File: src/rtl/serial_adder_if.sv
// serial_adder_if: start/busy/done handshake plus operand and result bus for serial_adder.
// Optional feature macro SERIAL_ADDER_SUB_EN adds the 'sub' request bit.
interface serial_adder_if #(
    parameter int unsigned WIDTH = 8
);
    logic             start;
    logic [WIDTH-1:0] e1;
    logic [WIDTH-1:0] e2;
    logic             cin;
`ifdef SERIAL_ADDER_SUB_EN
    logic             sub;
`endif
    logic             busy;
    logic             done;
    logic [WIDTH-1:0] sum;
    logic             cout;

`ifdef SERIAL_ADDER_SUB_EN
    modport master (output start, e1, e2, cin, sub, input busy, done, sum, cout);
    modport slave  (input start, e1, e2, cin, sub, output busy, done, sum, cout);
`else
    modport master (output start, e1, e2, cin, input busy, done, sum, cout);
    modport slave  (input start, e1, e2, cin, output busy, done, sum, cout);
`endif
endinterface

File: src/rtl/serial_adder.sv
// serial_adder: multi-cycle adder, DIGIT bits per clock, LSB first, built from a
// ripple of full-adder slices. WIDTH >= 2 and DIGIT must divide WIDTH.
// Optional feature macro SERIAL_ADDER_SUB_EN: 'sub' request computes e1 - e2,
// with cout=1 meaning no borrow.
module serial_adder #(
    parameter int unsigned WIDTH = 8,
    parameter int unsigned DIGIT = 1
) (
    input  logic          clk,
    input  logic          rst,
    serial_adder_if.slave bus
);
    localparam int unsigned N     = WIDTH / DIGIT;
    localparam int unsigned CNT_W = (N > 1) ? $clog2(N) : 1;
    localparam logic [CNT_W-1:0] LAST = CNT_W'(N - 1);

    typedef enum logic [1:0] {
        IDLE = 2'd0,
        RUN  = 2'd1,
        DONE = 2'd2
    } state_t;

    state_t           state;
    logic [WIDTH-1:0] a_sr;
    logic [WIDTH-1:0] b_sr;
    logic [WIDTH-1:0] r_sr;
    logic             carry;
    logic [CNT_W-1:0] cnt;

    logic [DIGIT-1:0] s_digit_c;
    logic             c_out_c;
    logic [WIDTH-1:0] r_next_c;
    logic [WIDTH-1:0] b_load_c;
    logic             c_load_c;

    // Digit adder: chain of DIGIT full-adder slices fed by the carry register.
    always_comb begin
        logic [DIGIT:0] ch;
        ch        = '0;
        ch[0]     = carry;
        s_digit_c = '0;
        for (int i = 0; i < int'(DIGIT); i++) begin
            s_digit_c[i] = a_sr[i] ^ b_sr[i] ^ ch[i];
            ch[i+1]      = (a_sr[i] & b_sr[i]) | (ch[i] & (a_sr[i] ^ b_sr[i]));
        end
        c_out_c  = ch[DIGIT];
        r_next_c = (r_sr >> DIGIT) | (WIDTH'(s_digit_c) << (WIDTH - DIGIT));
    end

    // Operand B and initial carry as loaded on an accepted start.
    always_comb begin
`ifdef SERIAL_ADDER_SUB_EN
        b_load_c = bus.sub ? ~bus.e2 : bus.e2;
        c_load_c = bus.sub ? 1'b1 : bus.cin;
`else
        b_load_c = bus.e2;
        c_load_c = bus.cin;
`endif
    end

    // Control FSM with datapath shift registers and registered handshake outputs.
    always_ff @(posedge clk) begin
        if (rst) begin
            state    <= IDLE;
            a_sr     <= '0;
            b_sr     <= '0;
            r_sr     <= '0;
            carry    <= 1'b0;
            cnt      <= '0;
            bus.busy <= 1'b0;
            bus.done <= 1'b0;
            bus.sum  <= '0;
            bus.cout <= 1'b0;
        end else begin
            bus.done <= 1'b0;
            case (state)
                IDLE: begin
                    if (bus.start) begin
                        a_sr     <= bus.e1;
                        b_sr     <= b_load_c;
                        carry    <= c_load_c;
                        r_sr     <= '0;
                        cnt      <= '0;
                        bus.busy <= 1'b1;
                        state    <= RUN;
                    end
                end
                RUN: begin
                    a_sr  <= a_sr >> DIGIT;
                    b_sr  <= b_sr >> DIGIT;
                    r_sr  <= r_next_c;
                    carry <= c_out_c;
                    cnt   <= cnt + CNT_W'(1);
                    if (cnt == LAST) begin
                        bus.busy <= 1'b0;
                        bus.done <= 1'b1;
                        bus.sum  <= r_next_c;
                        bus.cout <= c_out_c;
                        state    <= DONE;
                    end
                end
                DONE: begin
                    state <= IDLE;
                end
                default: begin
                    state <= IDLE;
                end
            endcase
        end
    end
endmodule
File: src/flat_wrapper.sv
// flat-port wrapper written by rule: the top's interface ports become plain ports
module serial_adder_flat 
#(
    parameter int unsigned WIDTH = 8,
    parameter int unsigned DIGIT = 1
)
  (clk, rst, bus_start, bus_e1, bus_e2, bus_cin, bus_busy, bus_done, bus_sum, bus_cout);
  serial_adder_if #(.WIDTH(WIDTH)) bus_i ();
  input  logic clk;
  input  logic rst;
  input wire logic [$bits(bus_i.start)-1:0] bus_start;
  input wire logic [$bits(bus_i.e1)-1:0] bus_e1;
  input wire logic [$bits(bus_i.e2)-1:0] bus_e2;
  input wire logic [$bits(bus_i.cin)-1:0] bus_cin;
  output wire logic [$bits(bus_i.busy)-1:0] bus_busy;
  output wire logic [$bits(bus_i.done)-1:0] bus_done;
  output wire logic [$bits(bus_i.sum)-1:0] bus_sum;
  output wire logic [$bits(bus_i.cout)-1:0] bus_cout;
  assign bus_i.start = bus_start;
  assign bus_i.e1 = bus_e1;
  assign bus_i.e2 = bus_e2;
  assign bus_i.cin = bus_cin;
  assign bus_busy = bus_i.busy;
  assign bus_done = bus_i.done;
  assign bus_sum = bus_i.sum;
  assign bus_cout = bus_i.cout;
  serial_adder #(.WIDTH(WIDTH), .DIGIT(DIGIT)) u_core (.clk(clk), .rst(rst), .bus(bus_i));
endmodule
File: config.mk
export PLATFORM = ihp-sg13g2
export DESIGN_NAME = serial_adder_flat
export DESIGN_NICKNAME = d
export VERILOG_FILES = /design/src/rtl/serial_adder_if.sv /design/src/rtl/serial_adder.sv /design/src/flat_wrapper.sv
export SDC_FILE = /design/constraint.sdc
export NUM_CORES = 1
export LEC_CHECK = 0
export ABC_AREA = 1
export BUFFER_PORTS_ARGS = -buffer_cell sg13g2_buf_1
export CAP_MARGIN = 20
export CORE_MARGIN = 22
export CORE_UTILIZATION = 26
export DETAILED_ROUTE_END_ITERATION = 10
export PLACE_DENSITY = 0.45
export SLEW_MARGIN = 20
export SYNTH_ARGS = -nofsm -noshare
export SYNTH_HDL_FRONTEND = slang
export SYNTH_SLANG_ARGS = --single-unit
export TNS_END_PERCENT = 30
File: constraint.sdc
create_clock -name clk -period 0.9 [get_ports clk]
set_input_delay 0.225 -clock clk [delete_from_list [all_inputs] [get_ports clk]]
set_output_delay 0.225 -clock clk [all_outputs]
set_load 0.1 [all_outputs]
==> key figures, run 1 <==
Run status
  – Status: complete, no violations

Synthesis
  – Post-synth top area cell: dfrbpq_1
  – Synth top area share: 0.6014
  – Mapped Area: 0.003259 mm2
  – Register area share after synthesis: 0.6014
  – #FFs+latches synth: 40
  – Post-synth cell types: 18
  – Mapped Avg Cell Area: 16.71 um2
  – YS warnings: 1
  – Synth Instances: 195
  – Largest cells by area after synthesis: dfrbpq_1 60%, a21oi_1 10%, o21ai_1 7.2%, nor2b_1 3.9%, nor2_1 3.1%

Setup path
  – Critical Path Stages: 6
  – Reg-to-reg critical path startpoint: u_core.state[0]$_SDFFE_PP0P_
  – Worst EP required: 1010 ps
  – R2R setup slack: 20 ps
  – Type of the worst setup path: register to register
  – CP peak stage delay: 190 ps
  – CP endpoint kind: register
  – Cell family with most CP delay: compound AO/OA/AOI/OAI gates
  – Crit path cell chain: o21ai_1, inv_2, buf_2, buf_4, o21ai_1, a21oi_1
  – Critical Path Start: u_core.state[0]$_SDFFE_PP0P_
  – Startpoint Class: register
  – Slowest-stage cell, CP: dfrbpq_2
  – Worst setup endpoint: u_core.b_sr[3]$_SDFFE_PP0P_
  – R2r worst-path depth: 6
  – Crit path max fanout: 8
  – WP data arrival: 990 ps
  – RR Endpoint: u_core.b_sr[3]$_SDFFE_PP0P_
  – Critical path buffer and inverter count: 3
  – Most frequent CP cell: o21ai_1

Clock network
  – CTS tree: done
  – Num CTS Buffers: 9
  – CTS clk-pin slew, worst paths: 40 ps
  – # hold bufs at CTS: 0
  – Root Buffer: buf_4
  – CTS H-Tree Depth: 3
  – CTS max path bufs: 2
  – CTS Sinks: 40
  – Clock Latency Late Sink: 230 ps

Timing
  – Hold slack: 184.1 ps
  – Final period util: 0.9743
  – Layout Skew: 4.538 ps
  – Final min period: 876.8 ps
  – Fin. Hold Viols: 0
  – Unrepaired setup endpoints after global routing: true
  – Fmax: 1.140 GHz
  – Setup violators final: 0
  – Relative slew slack: 0.9295
  – Final Slew Violations: 0
  – Setup ws final: 23.17 ps
  – Max-fanout violation count: 0
  – Worst slew pin tran: 176.9 ps

Final layout
  – Share of cells above drive strength 1: 0.1821
  – Syn-to-layout area delta: 35.02%
  – Storage cell area: 0.001965 mm2
  – Multi-input gate area: 0.001118 mm2
  – Fin nets: 324
  – Final Core Density: 0.3589
  – Filler Cell Count: 822
  – Final instance area: 0.004400 mm2
  – # diodes: 0

Place
  – Final HPWL DP: 4602 um
  – DP Worst Slack: -83.56 ps
  – Final estimated routing congestion in global placement: 0.4716
  – DP Area: 0.004091 mm2
  – I/O Buffers: 30

Floorplan
  – FP Rows: 29
  – Die W: 156.0 um
  – N_taps: 0
  – Core area: 0.01226 mm2
  – Initial Util: 0.2658
  – Die footprint: 0.02432 mm2
  – I/O pin count: 31
  – Die Ht: 156.0 um

Power
  – P_leak: 507.0 nW
  – Pwr/cell area: 842.1 mW/mm2
  – Max VDD drop: 7.537 mV

Drt
  – Pre-Repair DR Iteration Count: 4
  – Metal4 WL post-DR: 79 um
  – Wl on Metal2: 3275 um
  – Initial drt markers: 58
  – Number of routed nets with antenna violations: 0
  – Final WL: 6012 um
  – Vias per cell: 4.937
  – DR vias: 1,491
  – DRC violations left: 0
  – Avg WL per Cell: 19.91 um
  – Metal3 wire length: 2656 um

Worst hold path
  – Min-Delay Path Depth: 3
  – Worst hold path type: input port to register

Global routing
  – Vias in the first global route: 1,571
  – First-pass GRT wire length: 9604 um
  – Gr usage total: 0.03690
  – Antenna violations before repair: 0
  – Largest net degree at the start of global routing: 9
  – Grt total ovfl: 0

Run
  – Max-Cap Viols: 0
## cells by family after synthesis
logic type | share of synthesized area
flops | 0.6014
simple gates | 0.1381
other cells | 0.002227
buf+inv | 0.05903
compound gates | 0.1993
## where the power goes
group / total [mW] / internal (mW) / switching (mW)
Sequential: 2.55 / 2.51 / 0.0309
Clock: 0.761 / 0.366 / 0.394
Combinational: 0.398 / 0.192 / 0.206
## registers in the layout, summed over array words and instances (netlist names)
| signal | flops |
|---|---|
| u_core.bus.cout | 1 |
| u_core.carry | 1 |
| u_core.b_sr | 8 |
| u_core.cnt | 3 |
| u_core.bus.done | 1 |
| u_core.a_sr | 8 |
| u_core.state | 2 |
| u_core.bus.busy | 1 |
| u_core.r_sr | 7 |
| u_core.bus.sum | 8 |
## tightest hold or removal path, cell delays in order
cell     delay, ps
buf_1           50
a22oi_1         60
nor2_1          40
## metal layers
metal | up-vias | GRT usage | share of wire
Metal5 | - | 0 | 0
Metal1 | 869 | - | -
Metal3 | 14 | 0.05747 | 0.44
Metal2 | 608 | 0.09465 | 0.54
Metal4 | 0 | 0 | 0.013
## through the flow
step	std cells	power, mW	setup TNS, ps
3_3_place_gp	284	2.924	-611.0
3_5_place_dp	284	2.927	-1365
6_report	302	3.705	0
5_1_grt	302	3.855	-1180
4_1_cts	295	3.699	-19.58
2_1_floorplan	234	2.778	0
## cell usage in the layout (no fill, tap or decap), types with 8 or more instances in the layout
| cell type | n |
|---|---|
| dfrbpq_1 | 37 |
| inv_1 | 16 |
| a22oi_1 | 8 |
| nand2_1 | 8 |
| tiehi | 40 |
| buf_4 | 24 |
| a21oi_1 | 36 |
| nor2b_1 | 14 |
| buf_1 | 36 |
| nor2_1 | 13 |
| buf_2 | 10 |
| o21ai_1 | 26 |
| nand3_1 | 9 |
## repair_timing
| action | in CTS | in global routing |
|---|---|---|
| endpoints found under the setup margin | 20 | 39 |
| gates resized for setup | 2 | 18 |
| endpoints found under the hold margin | 0 | 0 |
| setup buffers | 2 | 7 |
| pin swaps | 5 | 8 |
| gates cloned | 0 | 0 |
## how the worst min path moves through the flow
stage / end / slack (ps) / start
3_5_place_dp: u_core.bus.sum[0]$_SDFFE_PP0P_ / 290 / u_core.r_sr[1]$_SDFFE_PP0P_
3_3_place_gp: u_core.bus.sum[0]$_SDFFE_PP0P_ / 290 / u_core.r_sr[1]$_SDFFE_PP0P_
4_1_cts: u_core.b_sr[7]$_SDFFE_PP0P_ / 170 / bus_e2[7]
6_report: u_core.b_sr[7]$_SDFFE_PP0P_ / 180 / bus_e2[7]
2_1_floorplan: u_core.bus.sum[0]$_SDFFE_PP0P_ / 270 / u_core.r_sr[1]$_SDFFE_PP0P_
5_1_grt: u_core.b_sr[7]$_SDFFE_PP0P_ / 160 / bus_e2[7]
## final cells by class
| type | count | area share |
|---|---|---|
| Clock buffer | 9 | 0.02969 |
| Inverter | 20 | 0.02639 |
| Multi-Input combinational cell | 124 | 0.2540 |
| Sequential cell | 40 | 0.4466 |
| Tie cell | 40 | 0.06598 |
| Timing Repair Buffer | 69 | 0.1773 |
## synth_stat cells
library cell,count
nand2_1,10
nor2_1,14
nor2b_1,14
inv_1,18
dfrbpq_1,40
tiehi,1
nand2b_1,1
a22oi_1,8
nor2_2,1
nor3_1,3
inv_2,2
buf_1,6
nand3_1,9
nand2_2,1
buf_2,4
or2_1,1
a21oi_1,36
o21ai_1,26
No activity file was read; power rests on OpenSTA's default activity.
==> run 2: changes to the inputs <==
--- a/config.mk
+++ b/config.mk
@@ -12,7 +12,7 @@
 export CORE_UTILIZATION = 26
 export DETAILED_ROUTE_END_ITERATION = 10
 export PLACE_DENSITY = 0.45
-export SLEW_MARGIN = 20
+export REMOVE_ABC_BUFFERS = 1
 export SYNTH_ARGS = -nofsm -noshare
 export SYNTH_HDL_FRONTEND = slang
 export SYNTH_SLANG_ARGS = --single-unit
==> key figures, run 2 (synthesized netlist as in run 1, its figures left out) <==
Final layout
  – # diodes: 0 (unchanged)
  – Fin nets: 320 (was 324)
  – Most common cell after layout, fill and taps aside: tiehi (unchanged)
  – Share of cells above drive strength 1: 0.1443 (was 0.1821)
  – Syn-to-layout area delta: 31.40% (was 35.02%)
  – Commonest non-fill, non-tap cells in the layout: 40 x tiehi, 39 x dfrbpq_1, 38 x buf_1 (was 40 x tiehi, 37 x dfrbpq_1, 36 x a21oi_1, 36 x buf_1, 26 x o21ai_1)
  – Non-Filler Instances: 298 (was 302)
  – Regs by FF count: u_core.a_sr: 8 flops, u_core.b_sr: 8 flops, u_core.bus.sum: 8 flops (unchanged)
  – Final Core Density: 0.3493 (was 0.3589)

Clock network
  – CTS Sinks: 40 (unchanged)
  – CTS max path bufs: 2 (unchanged)
  – CTS H-Tree Depth: 3 (unchanged)
  – # hold bufs at CTS: 0 (unchanged)
  – Num CTS Buffers: 9 (unchanged)
  – Root Buffer: buf_4 (unchanged)
  – CTS clk-pin slew, worst paths: 40 ps (about the same)
  – Clock Latency Late Sink: 230 ps (about the same)
  – CTS tree: done (unchanged)

Setup path
  – CP endpoint kind: register (unchanged)
  – Type of the worst setup path: register to register (unchanged)
  – Crit path max fanout: 8 (unchanged)
  – Worst EP required: 1010 ps (about the same)
  – WP data arrival: 960 ps (was 990 ps)
  – Startpoint Class: register (unchanged)

Place
  – Dpl cells: 284 (unchanged)
  – I/O Buffers: 30 (unchanged)
  – Final HPWL DP: 4507 um (was 4602 um)
  – Final estimated routing congestion in global placement: 0.4666 (was 0.4716)

Floorplan
  – FP Rows: 29 (unchanged)
  – Die Ht: 156.0 um (unchanged)
  – Core area: 0.01226 mm2 (unchanged)
  – Initial Util: 0.2658 (unchanged)
  – Die W: 156.0 um (unchanged)
  – N_taps: 0 (unchanged)
  – I/O pin count: 31 (unchanged)
  – Die footprint: 0.02432 mm2 (unchanged)

Power
  – Pwr/cell area: 856.7 mW/mm2 (was 842.1 mW/mm2)
  – Max VDD drop: 5.400 mV (was 7.537 mV)
  – P_leak: 509.4 nW (was 507.0 nW)
  – Pwr Total: 3.668 mW (was 3.705 mW)

Global routing
  – Vias in the first global route: 1,544 (was 1,571)
  – First-pass GRT wire length: 9561 um (was 9604 um)
  – Antenna violations before repair: 0 (unchanged)
  – GRT Metal4 Usage: 0 (unchanged)
  – Metal2 GRT Util: 0.09885 (was 0.09465)
  – Gr usage total: 0.03694 (was 0.03690)
  – Largest net degree at the start of global routing: 9 (unchanged)
  – Most Used Layer, Global Route: Metal2 (unchanged)
  – GR Util Metal3: 0.05443 (was 0.05747)
  – Grt total ovfl: 0 (unchanged)

Timing
  – Fin. Hold Viols: 0 (unchanged)
  – Fmax: 1.173 GHz (was 1.140 GHz)
  – Worst slew pin tran: 171.9 ps (was 176.9 ps)
  – Relative slew slack: 0.9314 (was 0.9295)
  – Final min period: 852.3 ps (was 876.8 ps)
  – Final Slew Violations: 0 (unchanged)
  – Setup violators final: 0 (unchanged)
  – Layout Skew: 2.985 ps (was 4.538 ps)
  – Final period util: 0.9470 (was 0.9743)
  – Max-fanout violation count: 0 (unchanged)
  – Unrepaired setup endpoints after global routing: true (unchanged)

Drt
  – Final WL: 5925 um (was 6012 um)
  – DR vias: 1,433 (was 1,491)
  – Metal4 WL post-DR: 40 um (was 79 um)
  – Initial drt markers: 46 (was 58)
  – Metal3 wire length: 2440 um (was 2656 um)
  – Vias per cell: 4.809 (was 4.937)
  – DRC violations left: 0 (unchanged)
  – Number of routed nets with antenna violations: 0 (unchanged)
  – Pre-Repair DR Iteration Count: 4 (unchanged)
  – Wl on Metal2: 3444 um (was 3275 um)
  – Avg WL per Cell: 19.88 um (was 19.91 um)

Run
  – Max-Cap Viols: 0 (unchanged)

Run status
  – Status: complete, no violations (unchanged)

Worst hold path
  – Worst hold path type: input port to register (unchanged)
==> run 2: cell count changes in the layout (fill, tap and decap cells not counted), sizes merged <==
cell,change
buf,-4
==> run 2: layer usage <==
layer / part of all wire / up-vias
Metal1: - / 857
Metal2: 0.58 / 565
Metal3: 0.41 / 11
Metal4: 0.0068 / 0
Metal5: 0 / -
==> run 2: final timing paths <==
| path | depth (start not counted) | slack (ps) | endpoint | start |
|---|---|---|---|---|
| worst max-delay path | 7 | 50 | u_core.b_sr[1]$_SDFFE_PP0P_ | u_core.state[1]$_SDFFE_PP0P_ |
| worst min-delay path | 3 | 180 | u_core.b_sr[7]$_SDFFE_PP0P_ | bus_e2[7] |
| worst max register to register | 7 | 50 | u_core.b_sr[1]$_SDFFE_PP0P_ | u_core.state[1]$_SDFFE_PP0P_ |
| worst min register to register | 2 | 300 | u_core.bus.sum[5]$_SDFFE_PP0P_ | u_core.bus.sum[5]$_SDFFE_PP0P_ |
==> run 2: metrics by stage <==
stage | setup TNS, ps | worst slack [ps] | cell area (um2) | hold WS [ps]
after floorplan | -12570 | -443.5 | 3462 | 267.6
after global placement | -1096 | -64.15 | 4081 | 285.6
after detailed placement | -2390 | -131.8 | 4081 | 280.3
after CTS | 0 | 28.08 | 4228 | 179.1
after global routing | -323.5 | -47.79 | 4282 | 168.2
final | 0 | 47.74 | 4282 | 181.2
==> run 2: report_power, final <==
group	internal (mW)	switching, mW
registers	2.51	0.0322
logic	0.164	0.198
clock network	0.366	0.394
==> run 2: worst max-delay path, stage by stage (launching register included) <==
cell	delay (ps)
dfrbpq_1	170
inv_1	40
nand2_1	100
buf_8	120
buf_1	110
nor2b_1	70
a21oi_1	50
a21oi_1	70
==> run 2: layout make-up <==
class | instances | area [um2]
Clock buffer | 9 | 130.6
Fill cell | 833 | 7978
Inverter | 20 | 114.3
Multi-Input combinational cell | 124 | 1105
Sequential cell | 40 | 1961
Tie cell | 40 | 290.3
Timing Repair Buffer | 65 | 680.4
==> run 2: repair_timing <==
action,CTS,global route
gates resized for setup,0,6
setup buffers,2,3
pin swaps,1,3
setup endpoints to repair,22,33
